### src/rtl/arb_wrr_pkg.sv
// Shared constants and state type for the weighted round-robin arbiter.
package arb_wrr_pkg;

    localparam int N      = 8;
    localparam int WW     = 4;
    localparam int IDW    = 3;
    localparam int WT_RST = 1;

    typedef enum logic [1:0] {
        IDLE   = 2'd0,
        GRANT  = 2'd1,
        REFILL = 2'd2
    } arb_state_t;

endpackage

### src/rtl/arb_rr_pick.sv
// Find-first-set over the eligibility vector, starting at ptr and wrapping 7->0.
module arb_rr_pick
    import arb_wrr_pkg::*;
(
    input  logic [N-1:0]   elig,
    input  logic [IDW-1:0] ptr,
    output logic           found,
    output logic [IDW-1:0] idx
);

    // Walk the requesters in rotated order and keep the first eligible one.
    always_comb begin
        logic [IDW-1:0] w_pos;
        found = 1'b0;
        idx   = '0;
        w_pos = ptr;
        for (int k = 0; k < N; k++) begin
            w_pos = ptr + IDW'(k);
            if (!found && elig[w_pos]) begin
                found = 1'b1;
                idx   = w_pos;
            end
        end
    end

endmodule

### src/rtl/arbiter_8x8_wrr.sv
// Eight-requester weighted round-robin arbiter with grant hold until done.
//
// state  | meaning
// -------+-----------------------------------------------------------
// IDLE   | no owner; pick an eligible requester or request a refill
// GRANT  | owner holds grant until it pulses done
// REFILL | reload every credit from its weight, then back to IDLE
module arbiter_8x8_wrr #(
    parameter int N  = 8,
    parameter int WW = 4
) (
    input  logic          clk,
    input  logic          rst_n,
    input  logic [N-1:0]  req,
    input  logic          done,
    input  logic          wt_we,
    input  logic [2:0]    wt_idx,
    input  logic [WW-1:0] wt_data,
    output logic [N-1:0]  grant,
    output logic          grant_vld,
    output logic [2:0]    grant_id
);

    import arb_wrr_pkg::*;

    localparam logic [N-1:0]  GNT_ONE = N'(1);
    localparam logic [WW-1:0] CR_ONE  = WW'(1);

    arb_state_t    r_state;
    arb_state_t    w_state_nxt;
    logic [N-1:0]  r_grant;
    logic [N-1:0]  w_grant_nxt;
    logic [2:0]    r_grant_id;
    logic [2:0]    w_id_nxt;
    logic [2:0]    r_ptr;
    logic [2:0]    w_ptr_nxt;
    logic [WW-1:0] r_weight [N];
    logic [WW-1:0] r_credit [N];
    logic [N-1:0]  w_elig;
    logic [N-1:0]  w_want;
    logic          w_found;
    logic [2:0]    w_pick_idx;
    logic          w_refill;
    logic          w_consume;
    logic [WW-1:0] w_cred_left;

    // A requester wants service if its weight is nonzero; it may be served if credit remains.
    always_comb begin
        w_elig = '0;
        w_want = '0;
        for (int i = 0; i < N; i++) begin
            w_want[i] = req[i] & (r_weight[i] != '0);
            w_elig[i] = w_want[i] & (r_credit[i] != '0);
        end
    end

    arb_rr_pick u_pick (
        .elig  (w_elig),
        .ptr   (r_ptr),
        .found (w_found),
        .idx   (w_pick_idx)
    );

    assign w_cred_left = r_credit[r_grant_id] - CR_ONE;

    // Next-state and next-output decode.
    always_comb begin
        w_state_nxt = r_state;
        w_grant_nxt = r_grant;
        w_id_nxt    = r_grant_id;
        w_ptr_nxt   = r_ptr;
        w_refill    = 1'b0;
        w_consume   = 1'b0;
        case (r_state)
            IDLE: begin
                if (w_found) begin
                    w_grant_nxt = GNT_ONE << w_pick_idx;
                    w_id_nxt    = w_pick_idx;
                    w_state_nxt = GRANT;
                end else if (w_want != '0) begin
                    w_state_nxt = REFILL;
                end
            end
            GRANT: begin
                // Owner keeps the pointer while it still has credit and still requests.
                if (done) begin
                    w_grant_nxt = '0;
                    w_id_nxt    = '0;
                    w_consume   = 1'b1;
                    if ((w_cred_left == '0) || !req[r_grant_id]) begin
                        w_ptr_nxt = r_grant_id + 3'd1;
                    end else begin
                        w_ptr_nxt = r_grant_id;
                    end
                    w_state_nxt = IDLE;
                end
            end
            REFILL: begin
                w_refill    = 1'b1;
                w_state_nxt = IDLE;
            end
            default: begin
                w_grant_nxt = '0;
                w_id_nxt    = '0;
                w_state_nxt = IDLE;
            end
        endcase
    end

    // State, pointer and registered grant outputs.
    always_ff @(posedge clk or negedge rst_n) begin
        if (!rst_n) begin
            r_state    <= IDLE;
            r_grant    <= '0;
            r_grant_id <= '0;
            r_ptr      <= '0;
        end else begin
            r_state    <= w_state_nxt;
            r_grant    <= w_grant_nxt;
            r_grant_id <= w_id_nxt;
            r_ptr      <= w_ptr_nxt;
        end
    end

    // Run-time weight programming; a refill in the same cycle still sees the old value.
    always_ff @(posedge clk or negedge rst_n) begin
        if (!rst_n) begin
            for (int i = 0; i < N; i++) begin
                r_weight[i] <= WW'(WT_RST);
            end
        end else if (wt_we) begin
            r_weight[wt_idx] <= wt_data;
        end
    end

    // Credits reload on refill and drop by one when the owner finishes.
    always_ff @(posedge clk or negedge rst_n) begin
        if (!rst_n) begin
            for (int i = 0; i < N; i++) begin
                r_credit[i] <= WW'(WT_RST);
            end
        end else if (w_refill) begin
            for (int i = 0; i < N; i++) begin
                r_credit[i] <= r_weight[i];
            end
        end else if (w_consume) begin
            r_credit[r_grant_id] <= w_cred_left;
        end
    end

    assign grant     = r_grant;
    assign grant_vld = |r_grant;
    assign grant_id  = r_grant_id;

endmodule

### config.mk
export PLATFORM = ihp-sg13g2
export DESIGN_NAME = arbiter_8x8_wrr
export DESIGN_NICKNAME = d
export VERILOG_FILES = /design/src/rtl/arb_wrr_pkg.sv /design/src/rtl/arb_rr_pick.sv /design/src/rtl/arbiter_8x8_wrr.sv
export SDC_FILE = /design/constraint.sdc
export NUM_CORES = 1
export LEC_CHECK = 0
export ABC_CLOCK_PERIOD_IN_PS = 1800
export BUFFER_PORTS_ARGS = -buffer_cell sg13g2_buf_4
export CAP_MARGIN = 20
export CORE_MARGIN = 20
export CORE_UTILIZATION = 50
export DETAILED_ROUTE_END_ITERATION = 8
export PLACE_DENSITY = 0.73
export SYNTH_ARGS = -nofsm -noshare
export SYNTH_HDL_FRONTEND = slang
export SYNTH_SLANG_ARGS = --single-unit
### constraint.sdc
create_clock -name clk -period 1.8 [get_ports clk]
set_input_delay 0.36 -clock clk [delete_from_list [all_inputs] [get_ports clk]]
set_output_delay 0.36 -clock clk [all_outputs]
set_load 0.02 [all_outputs]
==> results of run 1 <==
[kinds of logic after synthesis]
| family | share of synthesized area |
|---|---|
| AND/OR/NAND/NOR | 0.229 |
| AO/OA/AOI/OAI | 0.147 |
| flip-flops | 0.414 |
| buffers and inverters | 0.0659 |
| multiplexers | 0.132 |
| XOR/XNOR | 0.0123 |
[worst register-to-register path: cells and delay by family, from the launching register on]
family	cells	stage delay (ns)
AO/OA/AOI/OAI	5	0.60
AND/OR/NAND/NOR	5	0.57
buffers and inverters	5	0.57
flip-flops	1	0.18
[synthesized netlist by cell type, types with 3 or more instances]
cell / instances
buf_2: 6
nor3_1: 11
nand2_1: 80
or4_1: 4
xnor2_1: 4
nand4_1: 10
nor2_1: 56
mux2_1: 35
nand2b_1: 19
buf_8: 11
a21oi_1: 36
and3_1: 3
nor2b_2: 10
o21ai_1: 35
inv_1: 13
mux4_1: 13
dfrbpq_1: 80
nand3_1: 15
and2_1: 3
nor2b_1: 11
buf_4: 8
mux2_2: 6
a21o_1: 6
a221oi_1: 20
or2_1: 5
xor2_1: 4
buf_1: 15
nor4_1: 11
a22oi_1: 35
[sequential cells by signal, summed over array words and instances (netlist names)]
register and cells:
r_credit 32, r_weight 32, grant 8, grant_id 3, r_ptr 3, r_state 2
[cell type report]
type                    count  area, um^2
repair buffers            272        2370
flip-flops and latches     80        3920
fillers                   944        6380
clock buffers              17         392
inverters                  15        85.3
multi-input cells         443        5010
[final timing paths]
path | from | endpoint | slack [ns] | cells past startpoint
worst min-delay path | wt_data[0] | r_weight[4] | 0.20 | 2
min in group asynchronous | rst_n | r_weight[7] | 0.21 | 1
max in group asynchronous | rst_n | r_weight[30] | 1.05 | 3
worst min register to register | grant[0] | grant[0] | 0.30 | 2
worst max register to register | r_weight[4] | grant[7] | -0.24 | 15
worst max-delay path | r_weight[4] | grant[7] | -0.24 | 15
[repair_timing]
action	in CTS	in global routing
hold endpoints to repair	0	0
resized for setup	15	10
pin swaps	27	19
setup buffers	16	5
endpoints found under the setup margin	24	22
[stage by stage]
stage | cell area [um^2] | cells | power, W
after floorplan | 9470 | 578 | 0.00642
after global placement | 11100 | 790 | 0.00782
after detailed placement | 11100 | 790 | 0.00800
after CTS | 11700 | 822 | 0.00946
after global routing | 11800 | 827 | 0.0101
final | 11800 | 827 | 0.00961
[power groups by stage]
stage / clock network [W] / logic, W / registers, W
after floorplan: 0 / 0.00302 / 0.00339
after global placement: 0 / 0.00441 / 0.00341
after detailed placement: 0 / 0.00457 / 0.00343
after CTS: 0.00115 / 0.00490 / 0.00341
after global routing: 0.00122 / 0.00544 / 0.00346
final: 0.00114 / 0.00506 / 0.00342
[per-layer routing]
metal / part of all wire / vias to the layer above / track usage
Metal5: 0.00097 / - / 0
Metal4: 0.082 / 3 / 0.00362
Metal3: 0.41 / 288 / 0.141
Metal2: 0.51 / 2469 / 0.260
Metal1: - / 2685 / -
==> impl_metrics.csv, run 1 <==
group,metric,value,unit
outcome,status,"complete, but fails checks",
outcome,violations,"fanout limit, setup timing",
logic_synthesis,ys_seq_area_frac,0.414,
sta,whs,0.199,ns
drt,wl_per_cell,27.3,um
worst_setup_path,critical_path_buf_inv_count,5,
worst_setup_path,cp.required,2.01,ns
logic_synthesis,synth_flop_cell,"dfrbpq_1",
global_routing,grt_overflow_total,0,
logic_synthesis,synth_top_area_frac,0.414,
job,drv_cap,0,
die,floorplan.tapcells,0,
worst_setup_path,cp_slowest_cell,"dfrbpq_1",
logic_synthesis,syn-num-nets,597,
drt,wl_metal4,1.85,mm
clocking,cts.sinks,80,
logic_synthesis,yosysWarnings,1,
pwr,p_comb_frac,0.526,
die,die_area,31600,um^2
sta,finalSetupTns,-2.21,ns
clocking,postCtsHoldBufs,0,
global_routing,grt_pass1_wl,34.8,mm
sta,fmaxAchievable,0.491,GHz
sta,drv_fanout,1,
drt,first_iter_violations,365,
worst_setup_path,slowest_delay,0.18,ns
worst_setup_path,end_kind,"register",
clocking,max-clock-path-buffers,2,
pwr,p_int,0.00619,W
worst_setup_path,crit_family,"compound AO/OA/AOI/OAI gates",
logic_synthesis,ys_ff_latch,80,
drt,metal2_length,11.6,mm
placed_design,dp_hpwl,17.9,mm
die,dieHeight,178,um
sta,finalCritPeriodShare,1.13,
logic_synthesis,netlist_area,9470,um^2
worst_setup_path,critPathLaunchType,"register",
worst_setup_path,cp_common_cell,"buf_2",
pwr,p_per_area,816,nW/um^2
sta,fin_ws,-0.238,ns
logic_synthesis,synthCells,578,
sta,hold_viol,0,
placed_design,io_buffers,30,
logic_synthesis,ys_types,37,
clocking,clkLatencyLatePin,0.34,ns
global_routing,gr-usage-all-layers,0.0975,
global_routing,grt_pass1_vias,5175,
pwr,clockPowerShare,0.118,
final_layout,finalNetCount,848,
final_layout,layout.cells.most_common,"buf_1",
sta,tightest_slew,0.373,ns
drt,firstDrtPassIters,5,
drt,wl_metal3,9.18,mm
sta,finClkSkew,0.0142,ns
sta,maxSlewHeadroom,0.851,
die,core,18200,um^2
die,initial_utilization,0.522,
pwr,p_switching,0.00342,W
drt,ant_nets,0,
placed_design,dp_slack,-0.285,ns
drt,viasPerCell,6.58,
worst_setup_path,cp_cell_sequence,"nor2b_2, a221oi_1, buf_2, a221oi_1, buf_2, nor4_2, buf_2, nor4_2, nand3_1, o21ai_1, buf_1, a21o_1, nand3_1, buf_4, o21ai_1",
logic_synthesis,netlist.top_cell.by_area,"dfrbpq_1",
pwr,p_sw_frac,0.356,
die,die_w,178,um
drt,drc,0,
hold_path,min-delay-path-class,"input port to register",
logic_synthesis,syn_avg_cell_area,16.4,um^2
final_layout,final_util,0.649,
placed_design,place.gp.congestion,0.481,
worst_setup_path,worstPathMaxFanout,5,
worst_setup_path,critical_path_arrival,2.25,ns
sta,slew_violations,0,
clocking,cts_buffers,17,
drt,wirelength,22.6,mm
clocking,cts-htree-levels,4,
sta,finalSetupViolations,11,
global_routing,grt_max_degree,17,
sta,period_needed,2.04,ns
final_layout,drive_gt1_frac,0.151,
drt,num_vias,5445,
pwr,irDropWorstVdd,22300,uV
die,io_pins,31,
die,fp-row-count,35,
sta,grt_setup_unrepaired,"yes",
global_routing,antenna_found_initial,0,
final_layout,syn_to_final_growth,24.3,%
final_layout,mostFrequentLayoutCells,"buf_1, nand2_1, dfrbpq_1",
clocking,root_buffer,"buf_4",
clocking,cts_tree,"done",
logic_synthesis,yosys-top-cells-area,"dfrbpq_1, mux2_1, nand2_1",
pwr,leakagePower,471,nW
final_layout,diodes,0,
clocking,path_clk_slew,0.03,ns
pwr,seqPwrFrac,0.356,
worst_setup_path,crit_type,"register to register",
Power figures use the tool's default switching activity.
==> inputs of run 2 (changes only) <==
- CELL_PAD_IN_SITES_DETAIL_PLACEMENT: not set -> 1
- CELL_PAD_IN_SITES_GLOBAL_PLACEMENT: not set -> 2
- CORE_UTILIZATION: 50 -> 38
- PLACE_DENSITY: 0.73 -> 0.8
- RECOVER_POWER: not set -> 50
==> run 2 against run 1 <==
Against the previous run:
- the run still ends with fanout limit, setup timing unresolved
- hold slack improved by 0.043 ns
- cell count grew 1.5%
- sequential cell count unchanged
- clock power rose by 66%
- sequential power hardly changed
- register-to-register slack better by 0.04 ns
- sequential share of layout area down 1.3 points
- critical path depth decreased by 1
- total power increased by 9.8%
- clock skew up 0.0029 ns
- critical endpoint is now grant[3]
==> impl_metrics.csv, run 2 (synthesis results as in run 1) <==
group,metric,value,unit
outcome,status,"complete, but fails checks",
outcome,violations,"fanout limit, setup timing",
drt,firstDrtPassIters,4,
sta,hold_viol,0,
pwr,leakagePower,752,nW
global_routing,grt_overflow_total,0,
worst_setup_path,cp.required,1.97,ns
die,die_area,39200,um^2
placed_design,place.gp.congestion,0.503,
clocking,root_buffer,"buf_8",
die,fp-row-count,41,
final_layout,mostFrequentLayoutCells,"buf_1, nand2_1, dfrbpq_1",
drt,wirelength,24.8,mm
pwr,total_power,0.0106,W
drt,first_iter_violations,396,
final_layout,layout.cells.most_common,"buf_1",
final_layout,drive_gt1_frac,0.155,
sta,period_needed,2.00,ns
clocking,cts_tree,"done",
global_routing,grt_max_degree,17,
sta,finClkSkew,0.0171,ns
sta,finalCritPeriodShare,1.11,
clocking,path_clk_slew,0.03,ns
sta,maxSlewHeadroom,0.864,
die,initial_utilization,0.388,
drt,wl_per_cell,29.6,um
pwr,irDropWorstVdd,16400,uV
final_layout,nFillCells,1715,
placed_design,dp_hpwl,20.4,mm
sta,fin_ws,-0.199,ns
global_routing,gr-usage-all-layers,0.0858,
placed_design,dp_slack,-0.350,ns
worst_setup_path,slowest_delay,0.19,ns
final_layout,diodes,0,
die,dieHeight,198,um
clocking,cts_buffers,17,
sta,whs,0.242,ns
die,floorplan.tapcells,0,
sta,drv_fanout,1,
worst_setup_path,crit_type,"register to register",
drt,ant_nets,0,
die,core,24400,um^2
placed_design,io_buffers,30,
drt,drc,0,
sta,finalSetupTns,-1.76,ns
worst_setup_path,critPathLaunchType,"register",
clocking,clkLatencyLatePin,0.30,ns
die,io_pins,31,
sta,fmaxAchievable,0.500,GHz
hold_path,min-delay-path-class,"input port to register",
final_layout,finalNetCount,860,
clocking,max-clock-path-buffers,2,
worst_setup_path,cp_cell_sequence,"nor2b_2, a221oi_1, buf_2, buf_8, mux2_2, buf_1, buf_1, a22oi_1, o21ai_1, nor4_1, or3_1, nand4_1, or2_1, o21ai_1",
die,die_w,198,um
pwr,p_per_area,860,nW/um^2
clocking,cts.sinks,80,
global_routing,grt_pass1_wl,38.2,mm
clocking,cts-htree-levels,4,
sta,finalSetupViolations,11,
final_layout,syn_to_final_growth,29.5,%
worst_setup_path,cp_slowest_cell,"nor4_1",
drt,num_vias,5394,
global_routing,grt_pass1_vias,5546,
sta,grt_setup_unrepaired,"yes",
sta,slew_violations,0,
worst_setup_path,critical_path_arrival,2.17,ns
worst_setup_path,end_kind,"register",
job,drv_cap,0,
global_routing,antenna_found_initial,0,
drt,viasPerCell,6.43,
sta,tightest_slew,0.342,ns
worst_setup_path,worstPathMaxFanout,5,
run 2: cell count changes in the layout (fill, tap and decap cells not counted), moves of 5 or more:
| cell | before | now |
|---|---|---|
| buf_1 | 205 | 222 |
| buf_16 | 0 | 16 |
| buf_8 | 23 | 8 |
| buf_2 | 28 | 22 |
| a21oi_1 | 34 | 29 |
| a21oi_2 | 2 | 7 |
run 2: routing by layer:
layer / vias up / part of all wire / wire (um) / GRT usage
Metal4: 2 / 0.033 / 807 / 0.000683
Metal5: - / 0.00056 / 14 / 0
Metal2: 2539 / 0.56 / 14000 / 0.230
Metal3: 135 / 0.40 / 10000 / 0.125
Metal1: 2718 / - / - / -
run 2: final timing paths:
check | to | start | cells past startpoint | slack [ns]
worst max-delay path | grant[3] | r_weight[4] | 14 | -0.20
worst min-delay path | r_weight[4] | wt_data[0] | 2 | 0.24
max in group asynchronous | r_credit[26] | rst_n | 3 | 0.85
min in group asynchronous | r_weight[6] | rst_n | 1 | 0.37
worst min register to register | grant[0] | grant[0] | 2 | 0.31
worst max register to register | grant[3] | r_weight[4] | 14 | -0.20
run 2: through the flow:
step / util / instances / instance area (um^2)
2_1_floorplan: - / 578 / 9470
3_3_place_gp: 0.458 / 798 / 11200
3_5_place_dp: 0.458 / 798 / 11200
4_1_cts: 0.497 / 831 / 12100
5_1_grt: 0.503 / 839 / 12300
6_report: 0.503 / 839 / 12300
run 2: timing repair:
action,in CTS,in global routing
resized for setup,21,16
setup buffers,17,8
setup endpoints to repair,13,30
hold buffers,0,0
hold endpoints to repair,0,0
pin swaps,29,14
run 2: report_power, final:
part | switching, W | internal [W]
logic | 0.00286 | 0.00240
clock network | 0.000559 | 0.00133
registers | 0.000232 | 0.00318
run 2: area by class of cell:
type / instances / area [um^2] / share of cell area
multi-input combinational: 443 / 5050 / 0.411
sequential: 80 / 3930 / 0.320
timing repair buffer: 284 / 2450 / 0.200
clock buffer: 17 / 749 / 0.0611
inverter: 15 / 85.3 / 0.00695
run 2: worst max-delay path, delay by kind of cell (launching register included):
kind	cells	cell delay (ns)
buffers and inverters	4	0.37
muxes	1	0.17
AOI/OAI and AO/OA	4	0.36
DFF	1	0.17
and+or+nand+nor	5	0.80
